**src/rtl/ariscv_aclk_pkg.sv**
```systemverilog
`default_nettype none
// ============================================================================
// Module     : ariscv_aclk_pkg
// Description: Shared types and helpers for the ariscv stage-clock sequencer.
//              aclk_seq_state_e : sequencer FSM encoding (IDLE/WAIT/FIRE)
//              idx_w(n)         : index width for n items, never below 1
// Revision   : 1.0 - initial release
// ============================================================================
package ariscv_aclk_pkg;

    typedef enum logic [1:0] {
        IDLE = 2'd0,
        WAIT = 2'd1,
        FIRE = 2'd2
    } aclk_seq_state_e;

    function automatic int idx_w(input int n);
        int w;
        w = $clog2(n);
        return (w < 1) ? 1 : w;
    endfunction

endpackage
`default_nettype wire

```
**src/rtl/ariscv_aclk_dly_cnt.sv**
```systemverilog
`default_nettype none
// ============================================================================
// Module     : ariscv_aclk_dly_cnt
// Description: Loadable down-counter holding the matched delay of the stage
//              currently waiting. Saturates at zero.
// Ports      : clk, rst_sync    - clock / synchronous active-high reset
//              i_load           - load i_load_val (has priority over i_dec)
//              i_load_val       - value to load
//              i_dec            - decrement by one when non-zero
//              o_zero           - count is zero
// Revision   : 1.0 - initial release
// ============================================================================
module ariscv_aclk_dly_cnt #(
    parameter int DLY_NBW = 4
) (
    input  logic               clk,
    input  logic               rst_sync,
    input  logic               i_load,
    input  logic [DLY_NBW-1:0] i_load_val,
    input  logic               i_dec,
    output logic               o_zero
);

    logic [DLY_NBW-1:0] cnt_q;
    logic [DLY_NBW-1:0] cnt_d;

    always_comb begin
        cnt_d = cnt_q;
        if (i_load) begin
            cnt_d = i_load_val;
        end else if (i_dec && (cnt_q != '0)) begin
            cnt_d = cnt_q - 1'b1;
        end
    end

    always_ff @(posedge clk) begin
        if (rst_sync) begin
            cnt_q <= '0;
        end else begin
            cnt_q <= cnt_d;
        end
    end

    assign o_zero = (cnt_q == '0);

endmodule
`default_nettype wire

```
**src/rtl/ariscv_aclk_seq.sv**
```systemverilog
`default_nettype none
// ============================================================================
// Module     : ariscv_aclk_seq
// Description: Synchronous stage-clock sequencer. Emits one-hot, single-cycle,
//              non-overlapping pulses o_aclk[0..NSTAGES-1] in order, each
//              stage preceded by a programmable matched delay and gated by a
//              per-stage stall.
// Ports      : clk, rst_sync  - clock / synchronous active-high reset
//              i_en           - run request (sampled in IDLE and FIRE only)
//              i_stall        - per-stage hold, only o_stage's bit matters
//              i_cfg_we/idx/dly - delay-register write port
//              o_aclk         - one-hot stage pulse
//              o_stage        - stage waiting / next to fire
//              o_busy         - FSM not idle
//              o_wrap         - pulse with the last stage's o_aclk
//              o_round_cnt    - completed rounds (ARISCV_ACLK_SEQ_CNT_EN only)
// Options    : `define ARISCV_ACLK_SEQ_CNT_EN adds the round counter.
// Revision   : 1.0 - initial release
// ============================================================================
module ariscv_aclk_seq
    import ariscv_aclk_pkg::*;
#(
    parameter  int NSTAGES     = 6,
    parameter  int DLY_NBW     = 4,
    parameter  int DLY_DEFAULT = 1,
    parameter  int CNT_NBW     = 8,
    localparam int IDXW        = idx_w(NSTAGES)
) (
    input  logic               clk,
    input  logic               rst_sync,
    input  logic               i_en,
    input  logic [NSTAGES-1:0] i_stall,
    input  logic               i_cfg_we,
    input  logic [IDXW-1:0]    i_cfg_idx,
    input  logic [DLY_NBW-1:0] i_cfg_dly,
    output logic [NSTAGES-1:0] o_aclk,
    output logic [IDXW-1:0]    o_stage,
`ifdef ARISCV_ACLK_SEQ_CNT_EN
    output logic [CNT_NBW-1:0] o_round_cnt,
`endif
    output logic               o_busy,
    output logic               o_wrap
);

    localparam logic [IDXW-1:0]    c_last_stage = IDXW'(NSTAGES - 1);
    localparam logic [NSTAGES-1:0] c_one_hot0   = NSTAGES'(1);

    aclk_seq_state_e    state_q, state_d;
    logic [IDXW-1:0]    stage_q, stage_d;
    logic [NSTAGES-1:0] aclk_q,  aclk_d;
    logic               wrap_q,  wrap_d;
    logic [DLY_NBW-1:0] dly_q [NSTAGES];
    logic [DLY_NBW-1:0] dly_d [NSTAGES];

    logic               w_cnt_load;
    logic [DLY_NBW-1:0] w_cnt_load_val;
    logic               w_cnt_dec;
    logic               w_cnt_zero;
    logic [IDXW-1:0]    w_next_stage;

    assign w_next_stage = (stage_q == c_last_stage) ? '0 : stage_q + 1'b1;

    // Delay registers. Out-of-range indices match no entry and are dropped.
    // The counter loads from dly_q, so a same-cycle write is seen only by
    // the following load.
    always_comb begin
        for (int s = 0; s < NSTAGES; s++) begin
            dly_d[s] = dly_q[s];
            if (i_cfg_we && (i_cfg_idx == IDXW'(s))) begin
                dly_d[s] = i_cfg_dly;
            end
        end
    end

    // o_aclk/o_wrap are registered decodes of the FIRE state, so the pulse
    // appears the cycle after FIRE, coincident with o_stage advancing.
    always_comb begin
        state_d        = state_q;
        stage_d        = stage_q;
        aclk_d         = '0;
        wrap_d         = 1'b0;
        w_cnt_load     = 1'b0;
        w_cnt_load_val = dly_q[stage_q];
        w_cnt_dec      = 1'b0;
        case (state_q)
            IDLE: begin
                if (i_en) begin
                    state_d    = WAIT;
                    w_cnt_load = 1'b1;
                end
            end
            WAIT: begin
                if (!w_cnt_zero) begin
                    w_cnt_dec = 1'b1;
                end else if (!i_stall[stage_q]) begin
                    state_d = FIRE;
                end
            end
            FIRE: begin
                aclk_d         = c_one_hot0 << stage_q;
                wrap_d         = (stage_q == c_last_stage);
                stage_d        = w_next_stage;
                w_cnt_load_val = dly_q[w_next_stage];
                if (i_en) begin
                    state_d    = WAIT;
                    w_cnt_load = 1'b1;
                end else begin
                    state_d    = IDLE;
                end
            end
            default: begin
                state_d = IDLE;
            end
        endcase
    end

    always_ff @(posedge clk) begin
        if (rst_sync) begin
            state_q <= IDLE;
            stage_q <= '0;
            aclk_q  <= '0;
            wrap_q  <= 1'b0;
            for (int s = 0; s < NSTAGES; s++) begin
                dly_q[s] <= DLY_NBW'(DLY_DEFAULT);
            end
        end else begin
            state_q <= state_d;
            stage_q <= stage_d;
            aclk_q  <= aclk_d;
            wrap_q  <= wrap_d;
            dly_q   <= dly_d;
        end
    end

    ariscv_aclk_dly_cnt #(
        .DLY_NBW    (DLY_NBW)
    ) u_dly_cnt (
        .clk        (clk),
        .rst_sync   (rst_sync),
        .i_load     (w_cnt_load),
        .i_load_val (w_cnt_load_val),
        .i_dec      (w_cnt_dec),
        .o_zero     (w_cnt_zero)
    );

`ifdef ARISCV_ACLK_SEQ_CNT_EN
    logic [CNT_NBW-1:0] round_cnt_q, round_cnt_d;

    // Counts on the same edge that raises o_wrap; wraps modulo 2^CNT_NBW.
    always_comb begin
        round_cnt_d = round_cnt_q + CNT_NBW'(wrap_d);
    end

    always_ff @(posedge clk) begin
        if (rst_sync) begin
            round_cnt_q <= '0;
        end else begin
            round_cnt_q <= round_cnt_d;
        end
    end

    assign o_round_cnt = round_cnt_q;
`endif

    assign o_aclk  = aclk_q;
    assign o_wrap  = wrap_q;
    assign o_stage = stage_q;
    assign o_busy  = (state_q != IDLE);

endmodule
`default_nettype wire

```
**config.mk**
```make
export PLATFORM = ihp-sg13g2
export DESIGN_NAME = ariscv_aclk_seq
export DESIGN_NICKNAME = d
export VERILOG_FILES = /design/src/rtl/ariscv_aclk_pkg.sv /design/src/rtl/ariscv_aclk_dly_cnt.sv /design/src/rtl/ariscv_aclk_seq.sv
export SDC_FILE = /design/constraint.sdc
export NUM_CORES = 1
export LEC_CHECK = 0
export BUFFER_PORTS_ARGS = -buffer_cell sg13g2_buf_4
export CORE_ASPECT_RATIO = 1.5
export CORE_MARGIN = 22
export CORE_UTILIZATION = 45
export CTS_BUF_LIST = sg13g2_buf_2 sg13g2_buf_4 sg13g2_buf_8
export CTS_CLUSTER_DIAMETER = 200
export DETAILED_ROUTE_END_ITERATION = 16
export PLACE_DENSITY = 0.64
export SLEW_MARGIN = 25
export SYNTH_ARGS = -nofsm -noshare
export SYNTH_HDL_FRONTEND = slang
export SYNTH_SLANG_ARGS = --single-unit
export TNS_END_PERCENT = 50
```
**constraint.sdc**
```tcl
create_clock -name clk -period 1.3 [get_ports clk]
set_input_delay 0.26 -clock clk [delete_from_list [all_inputs] [get_ports clk]]
set_output_delay 0.26 -clock clk [all_outputs]
set_load 0.005 [all_outputs]
```
==> flow_summary.yaml, run 1 <==
timing:
  drv_slew: 0
  finalHoldViolCount: 0
  finalSetupTns_ns: 0
  tightestPinTransition_ns: 0.3484
  min_period_ns: 1.154
  fin_skew_ns: 0.008253
  timing.slew.headroom_pct: 86.11
  fmax_mhz: 866.6
  drv_fanout: 0
  period_share_pct: 88.77
  setup_viol: 0
  rsz0062_at_grt: "false"
grt:
  metal2_usage_pct: 16.12
  grtUsagemetal3_pct: 8.053
  antenna_found_initial: 0
  grt-ovfl-total: 0
  track_usage_pct: 5.753
  metal4_usage_pct: 0
  grt_pass1_wl_mm: 12.45
  grt_max_degree: 9
  grt_pass1_vias: 1912
  busiest_layer: "Metal2"
die:
  rows: 31
  start_util_pct: 45.50
  ioPinCount: 28
  die-area_sq_um: 19940
  coreArea_sq_um: 9224
  die_h_um: 162.3
  die_w_um: 122.9
  nWellTaps: 0
finish:
  fin_util_pct: 54.07
  n_fill_cell: 526
  diodes: 0
  final_cell_mix: "dfrbpq_1, tiehi, buf_4"
  drive_gt1_share_pct: 17.52
  nNetsFinal: 333
  syn2layout_area_growth_pct: 18.85
clock_tree:
  cts_buffers: 9
  clk_pin_slew_ns: 0.05
  cts_setup_buffers: 0
  clk_latency_ns: 0.23
  cts_repair_resize_count: 0
  cts_hold_buffers: 0
  cts_root_buffer: "buf_4"
  htreeDepth: 3
  cts_tree: "built"
  cts_max_path_buffers: 2
  cts.sinks: 40
logic_synthesis:
  seq_area_frac_synth_pct: 46.70
  netlist.area_leader.share_pct: 46.70
  syn_avg_cell_area_sq_um: 18.09
  yosys.area.top_type: "dfrbpq_1"
  ys_seq_elements: 40
  yosys_warnings: 1
  syn_area_sq_um: 4197
  synthDistinctLibCells: 35
  yosys-top-cells-area: "dfrbpq_1, mux2_1, mux4_1"
  postSynthCellCount: 232
pwr:
  irDropWorstVdd_v: 0.007428
  cell_internal_pwr_mw: 2.004
  power_frac_comb_pct: 6.9
  p_leak_nw: 288.2
  power_frac_clock_pct: 22.3
  switchingPower_uw: 379.8
  sw_frac_of_total_pct: 15.93
  power_frac_seq_pct: 70.8
  powerDensity_nw_per_um2: 478.0
outcome:
  status: "completed"
worst_setup_path:
  cp.arrival_ns: 1.25
  worstPathRequired_ns: 1.40
  critPathKind: "reg -> reg"
  critPathLaunchType: "flop"
  worstSetupEndpointType: "flop"
  path_max_fanout: 8
detailed_routing:
  drc: 0
  totalWireLength_mm: 7.739
  drt-pass1-iter-count: 4
  via_count: 1859
  metal3_length_mm: 3.160
  drtIter0Drc: 137
  routedWlPerCell_um: 24.65
  drtAntennaViolNets: 0
  viasPerCell: 5.920
  wl_metal4_um: 216
  wl_metal2_mm: 4.362
min_path:
  hold_class: "in -> reg"
place:
  gp_congestion: 0.5322
  portBuffers: 27
  dp_hpwl_mm: 6.126
flow_run:
  drv_cap: 0
-- worst max-delay path: stages, from the launching register on --
cell and delay, ns:
dfrbpq_1 0.26, buf_8 0.13, mux4_1 0.23, a22oi_1 0.10, nand4_1 0.16, nand2b_1 0.07, a21oi_1 0.07
-- layout make-up --
| cell class | count | area, sq um | area share, % |
|---|---|---|---|
| clock buffers | 9 | 130.6 | 2.619 |
| inverters | 6 | 36.29 | 0.7275 |
| tie cells | 40 | 290.3 | 5.820 |
| multi-input cells | 171 | 1987 | 39.83 |
| flip-flops and latches | 40 | 1960 | 39.29 |
| repair buffers | 48 | 584.2 | 11.71 |
-- cell usage after synthesis --
master	number
dfrbpq_1	40
a21oi_1	24
mux2_1	21
nand2_1	21
nand2b_1	13
o21ai_1	12
nor2_1	9
nor2b_1	8
or2_1	8
nor3_1	7
a22oi_1	6
mux4_1	6
buf_1	5
nand3_1	5
a221oi_1	4
buf_2	4
inv_1	4
and3_1	3
buf_4	3
nand4_1	3
nor2_2	3
nor3_2	3
nor4_1	3
a21o_1	2
buf_16	2
inv_2	2
nand2_2	2
nor2b_2	2
and2_1	1
and4_1	1
nand2b_2	1
nand3b_1	1
or4_1	1
tiehi	1
xnor2_1	1
-- state kept, by name (all words and copies together) (netlist names) --
register         flops
dly_q               24
u_dly_cnt.cnt_q      4
state_q              2
o_stage              3
o_wrap               1
o_aclk               6
-- metrics by stage --
stage	cell area (sq um)	total power, mW	std cells	hold WS, ns	worst slack, ns
final	4988	2.384	314	0.1832	0.1460
after floorplan	4480	1.811	271	0.2935	0.2929
after detailed placement	4857	1.871	305	0.3105	0.1826
after global placement	4857	1.869	305	0.3051	0.2121
after global routing	4988	2.477	314	0.1558	0.04759
after CTS	4988	2.408	314	0.1706	0.1452
-- power groups by stage --
stage	Clock, mW	Sequential (mW)	Combinational [mW]
2_1_floorplan	0	1.70	0.109
3_3_place_gp	0	1.71	0.161
3_5_place_dp	0	1.71	0.162
4_1_cts	0.557	1.69	0.163
5_1_grt	0.606	1.69	0.183
6_report	0.531	1.69	0.165
-- cell families (layout without fill, tap and decap cells) --
logic type,after synthesis,in the layout,share of synthesized area [%]
flip-flops,40,40,46.70
XOR/XNOR,1,1,0.3459
buffers and inverters,20,63,5.794
multiplexers,27,27,14.53
AND/OR/NAND/NOR,95,95,21.14
other,1,40,0.1729
AO/OA/AOI/OAI,48,48,11.32
-- final timing paths --
check / from / to / slack, ns / depth (start not counted)
setup / recovery: o_stage[0] / state_q[0] / 0.15 / 6
hold / removal: rst_sync / o_stage[2] / 0.18 / 2
setup reg to reg: o_stage[0] / state_q[0] / 0.15 / 6
hold reg to reg: dly_q[3] / dly_q[3] / 0.32 / 2
-- layer usage --
metal / vias to the layer above / share of wire [%]
Metal1: 991 / -
Metal4: 0 / 2.8
Metal3: 31 / 41
Metal5: - / 0
Metal2: 837 / 56
Note: power is estimated with default switching activity, not from simulation.
==> run 2, diff against run 1 <==
--- a/config.mk
+++ b/config.mk
@@ -16,5 +16,6 @@
 export SLEW_MARGIN = 25
 export SYNTH_ARGS = -nofsm -noshare
 export SYNTH_HDL_FRONTEND = slang
+export SYNTH_HIERARCHICAL = 1
 export SYNTH_SLANG_ARGS = --single-unit
 export TNS_END_PERCENT = 50
==> run 2 against run 1 <==
  * First-iteration DRC count shrank 16%
  * Final cell count is 3.2% higher
  * Maximum frequency is 1.3% lower
  * Clock power hardly changed
  * Routed wire length increased by 0.93%
  * Non-clock buffer count grew 4
  * Area after synthesis is 0.22% lower
  * Power grew 0.63%
  * Design area up 1.7%
  * Worst setup slack got worse by 0.015 ns
  * Register-to-register slack hardly changed
  * Global-route usage is 0.19 points higher
  * Critical endpoint is now state_q[1]
==> flow_summary.yaml, run 2 <==
min_path:
  holdCritStartpoint: "rst_sync"
  hold_class: "in -> reg"
clock_tree:
  htreeDepth: 3
  clk_latency_ns: 0.23
  cts.sinks: 40
  cts_root_buffer: "buf_4"
  cts_max_path_buffers: 2
  cts_tree: "built"
  cts_repair_resize_count: 0
  cts_hold_buffers: 0
  clk_pin_slew_ns: 0.04
  cts_setup_buffers: 0
  cts_buffers: 9
finish:
  largest_reg_flops: 24
  top_register: "dly_q"
  syn2layout_area_growth_pct: 21.19
  diodes: 0
  drive_gt1_share_pct: 13.89
  fin_util_pct: 55.35
  nNetsFinal: 343
  final_cell_mix: "dfrbpq_1, tiehi, buf_4"
  multiInputGateArea_sq_um: 2036
  seq_area_sq_um: 1960
  n_fill_cell: 525
die:
  die-area_sq_um: 19910
  coreArea_sq_um: 9168
  nWellTaps: 0
  rows: 31
  ioPinCount: 28
  die_h_um: 162.1
  die_w_um: 122.8
  start_util_pct: 45.68
logic_synthesis:
  netlist.area_leader.share_pct: 46.80
  syn_avg_cell_area_sq_um: 17.90
  syn_area_sq_um: 4188
  yosys-top-cells-area: "dfrbpq_1, mux2_1, nor2b_1"
  seq_area_frac_synth_pct: 46.80
  ys_seq_elements: 40
  synthDistinctLibCells: 32
  yosys_warnings: 4
  yosys.area.top_type: "dfrbpq_1"
  postSynthCellCount: 234
  synthTopCellsByCount: "dfrbpq_1, mux2_1, nor2b_1, a21oi_1, inv_1"
  synth_ff_type: "dfrbpq_1"
  synth_most_common_cell: "dfrbpq_1"
grt:
  grt_max_degree: 9
  antenna_found_initial: 0
  grt_pass1_wl_mm: 12.72
  grt-ovfl-total: 0
  track_usage_pct: 5.941
  grt_pass1_vias: 1954
pwr:
  powerDensity_nw_per_um2: 472.7
  power_frac_comb_pct: 7.5
  sw_frac_of_total_pct: 15.75
  irDropWorstVdd_v: 0.005006
  power_frac_clock_pct: 22.1
  switchingPower_uw: 378.0
  cell_internal_pwr_mw: 2.021
  p_leak_nw: 277.3
  power_frac_seq_pct: 70.4
place:
  dp_hpwl_mm: 6.311
  portBuffers: 27
  gp_congestion: 0.4936
timing:
  rsz0062_at_grt: "false"
  holdWs_ns: 0.1966
  setup_viol: 0
  min_period_ns: 1.169
  finalSetupTns_ns: 0
  timing.slew.headroom_pct: 89.38
  fin_skew_ns: 0.004516
  fmax_mhz: 855.7
  drv_slew: 0
  drv_fanout: 0
  finalHoldViolCount: 0
  tightestPinTransition_ns: 0.2663
  period_share_pct: 89.89
worst_setup_path:
  cp.arrival_ns: 1.26
  path_cells: "buf_2 -> mux4_1 -> a22oi_1 -> nand4_1 -> nor3_1"
  regToRegStartpoint: "o_stage[1]"
  path_max_fanout: 8
  critPathKind: "reg -> reg"
  slowest_stage: "dfrbpq_1"
  worstPathRequired_ns: 1.39
  max_stage_delay_ns: 0.31
  cp-startpoint: "o_stage[1]"
  critPathLaunchType: "flop"
  worstSetupEndpointType: "flop"
flow_run:
  drv_cap: 0
detailed_routing:
  drtAntennaViolNets: 0
  drc: 0
  routedWlPerCell_um: 24.11
  drt-pass1-iter-count: 4
  totalWireLength_mm: 7.811
  via_count: 1879
  drtIter0Drc: 115
  viasPerCell: 5.799
outcome:
  status: "completed"
==> run 2: cell types whose count changed after synthesis, moves of 4 or more <==
cell,delta
nand2_1,-13
mux2_1,+8
and2_1,+7
nand3b_1,+4
inv_1,+7
nand2b_1,-8
a21oi_1,-5
nor2b_1,+21
==> run 2: critical path: cells and delay by family, from the launching register on <==
| family | cells | cell delay [ns] |
|---|---|---|
| buf+inv | 1 | 0.18 |
| mux | 1 | 0.15 |
| flops | 1 | 0.31 |
| compound gates | 1 | 0.12 |
| simple gates | 2 | 0.28 |
==> run 2: cell type report <==
| cell class | instances | area share (%) |
|---|---|---|
| repair buffers | 52 | 11.80 |
| multi-input cells | 172 | 40.11 |
| flip-flops and latches | 40 | 38.61 |
| clock buffers | 9 | 2.574 |
| tie cells | 40 | 5.720 |
| inverters | 11 | 1.180 |
==> run 2: worst paths after layout <==
path / endpoint / slack [ns] / cells after the start
setup / recovery: state_q[1] / 0.13 / 5
hold / removal: u_dly_cnt/cnt_q[1] / 0.20 / 2
hold reg to reg: dly_q[3] / 0.34 / 2
setup reg to reg: state_q[1] / 0.13 / 5
==> run 2: cell families (layout without fill, tap and decap cells) <==
kind of cell,count (synthesis),count (layout),share of synthesized area [%]
simple gates,97,97,22.27
compound gates,41,41,9.786
flops,40,40,46.80
mux,33,33,16.21
buf+inv,20,72,4.246
other cells,2,40,0.3466
xor+xnor,1,1,0.3466
==> run 2: routing by layer <==
metal,track usage (%),up-vias,routed length [um]
Metal1,-,1007,-
Metal2,17.61,837,4501
Metal3,7.602,35,3082
Metal4,0,0,227
Metal5,0,-,0
==> run 2: power groups by stage <==
stage | registers, mW | logic [mW] | clock network, mW
6_report | 1.69 | 0.180 | 0.530
5_1_grt | 1.69 | 0.199 | 0.602
4_1_cts | 1.69 | 0.179 | 0.549
3_5_place_dp | 1.71 | 0.178 | 0
3_3_place_gp | 1.71 | 0.177 | 0
2_1_floorplan | 1.70 | 0.113 | 0
==> run 2: metrics by stage <==
stage	total power, mW	std cells	setup WS (ns)	cell area, sq um
after global placement	1.887	315	0.1180	4939
after floorplan	1.816	272	0.2528	4463
after detailed placement	1.888	315	0.1212	4939
after global routing	2.492	324	0.003988	5075
after CTS	2.417	324	0.1026	5069
final	2.399	324	0.1314	5075
==> run 3, diff against run 2 <==
==> constraint.sdc (replaced) <==
create_clock -name clk -period 1.25 [get_ports clk]
set_input_delay 0.25 -clock clk [delete_from_list [all_inputs] [get_ports clk]]
set_output_delay 0.25 -clock clk [all_outputs]
set_load 0.005 [all_outputs]
==> run 3 against run 2 <==
  * Combinational power increased by 4%
  * Global-route usage decreased by 0.20 points
  * Critical endpoint is now u_dly_cnt/cnt_q[1]
  * Final cell count decreased by 0.31%
  * Clock skew about the same
  * Via count decreased by 1.9%
  * Utilization increased by 0.30 points
  * Register-to-register slack got worse by 0.07 ns
  * Design area increased by 0.54%
==> flow_summary.yaml, run 3 (same netlist as run 2, synthesis figures left out) <==
outcome:
  status: "completed"
detailed_routing:
  routedWlPerCell_um: 24.34
  wl_metal2_mm: 4.633
  drt-pass1-iter-count: 4
  totalWireLength_mm: 7.862
  metal3_length_mm: 3.012
  wl_metal4_um: 216
  drc: 0
  drtAntennaViolNets: 0
  viasPerCell: 5.706
  via_count: 1843
  drtIter0Drc: 88
worst_setup_path:
  cp_top_family: "simple AND/OR/NAND/NOR gates"
  crit_end: "u_dly_cnt/cnt_q[1]"
  cp.arrival_ns: 1.28
  critPathLaunchType: "flop"
  r2r_cells: 7
  r2r-end: "u_dly_cnt/cnt_q[1]"
  critPathKind: "reg -> reg"
  worstSetupEndpointType: "flop"
  crit_buf_inv: 2
  path_max_fanout: 6
  cp-startpoint: "o_stage[0]"
  slowest_stage: "dfrbpq_1"
  crit_cells: 7
  path_cells: "buf_2 -> and2_1 -> a21oi_1 -> nand3_1 -> and3_1 -> inv_1 -> a221oi_1"
  max_stage_delay_ns: 0.23
  r2r_setup_slack_ns: 0.06
  regToRegStartpoint: "o_stage[0]"
  worstPathRequired_ns: 1.34
timing:
  fmax_mhz: 843.0
  fin_skew_ns: 0.004175
  period_share_pct: 94.90
  finalSetupTns_ns: 0
  min_period_ns: 1.186
  drv_fanout: 0
  setup_viol: 0
  tightestPinTransition_ns: 0.2640
  timing.slew.headroom_pct: 89.47
  rsz0062_at_grt: "false"
  drv_slew: 0
  finalHoldViolCount: 0
clock_tree:
  htreeDepth: 3
  clk_pin_slew_ns: 0.04
  cts_tree: "built"
  cts_root_buffer: "buf_4"
  cts.sinks: 40
  clk_latency_ns: 0.23
  cts_buffers: 9
  cts_hold_buffers: 0
  cts_max_path_buffers: 2
  cts_setup_buffers: 0
pwr:
  p_leak_nw: 275.8
  powerDensity_nw_per_um2: 488.9
  p_total_mw: 2.494
  irDropWorstVdd_v: 0.003329
finish:
  top_register: "dly_q"
  mostFrequentLayoutCell: "tiehi"
  final_cell_mix: "tiehi, dfrbpq_1, buf_4"
  largest_reg_flops: 24
  nNetsFinal: 342
  syn2layout_area_growth_pct: 21.84
  diodes: 0
  drive_gt1_share_pct: 15.48
die:
  ioPinCount: 28
  die_h_um: 162.1
  nWellTaps: 0
  rows: 31
  die-area_sq_um: 19910
  die_w_um: 122.8
  coreArea_sq_um: 9168
  start_util_pct: 45.68
place:
  dp_hpwl_mm: 6.400
  portBuffers: 27
  gp_congestion: 0.4987
grt:
  grt_pass1_vias: 1861
  track_usage_pct: 5.737
  grt_max_degree: 9
  antenna_found_initial: 0
  grt_pass1_wl_mm: 12.41
  grt-ovfl-total: 0
min_path:
  hold_class: "in -> reg"
flow_run:
  drv_cap: 0
## run 3: timing repair
action                                  CTS  global route
hold endpoints to repair                  0             0
endpoints found under the setup margin    0             3
gates resized for setup                   0             2
## run 3: through the flow
stage / instances / setup WS [ns] / hold WS, ns / utilization (%) / cell area [sq um]
after floorplan: 272 / 0.2028 / 0.2929 / - / 4463
after global placement: 314 / 0.07208 / 0.3127 / 54.17 / 4966
after detailed placement: 314 / 0.06289 / 0.3242 / 54.17 / 4966
after CTS: 323 / 0.04952 / 0.1987 / 55.59 / 5097
after global routing: 323 / 0.0001555 / 0.1923 / 55.65 / 5102
final: 323 / 0.06376 / 0.2108 / 55.65 / 5102
## run 3: worst min path at each step
stage / to / start / depth (start not counted) / slack (ns)
floorplan: dly_q[13] / dly_q[13] / 2 / 0.29
global placement: dly_q[1] / dly_q[1] / 2 / 0.31
detailed placement: dly_q[1] / dly_q[1] / 2 / 0.32
CTS: dly_q[1] / i_cfg_dly[1] / 3 / 0.20
global route: dly_q[2] / i_cfg_dly[2] / 3 / 0.19
finish: dly_q[15] / i_cfg_dly[3] / 3 / 0.21
## run 3: layout make-up
| class | instances | area (sq um) |
|---|---|---|
| clock buffers | 9 | 130.6 |
| flip-flops and latches | 40 | 1961 |
| tie cells | 40 | 290.3 |
| inverters | 11 | 59.88 |
| repair buffers | 51 | 620.5 |
| fillers | 524 | 4066 |
| multi-input cells | 172 | 2039 |
## run 3: where the power goes
part / internal [mW] / switching [mW]
Clock: 0.264 / 0.285
Sequential: 1.74 / 0.0191
Combinational: 0.100 / 0.0870
Total: 2.10 / 0.392
## run 3: layer usage
metal	up-vias	track usage, %	part of all wire [%]
Metal1	1004	-	-
Metal4	0	0.07229	2.7
Metal3	30	7.110	38
Metal2	809	17.25	59
Metal5	-	0	0
## run 3: tightest hold or removal path, delay by kind of cell
kind | cells | cell delay (ns)
AND/OR/NAND/NOR | 1 | 0.03
AO/OA/AOI/OAI | 1 | 0.05
buffers and inverters | 1 | 0.07
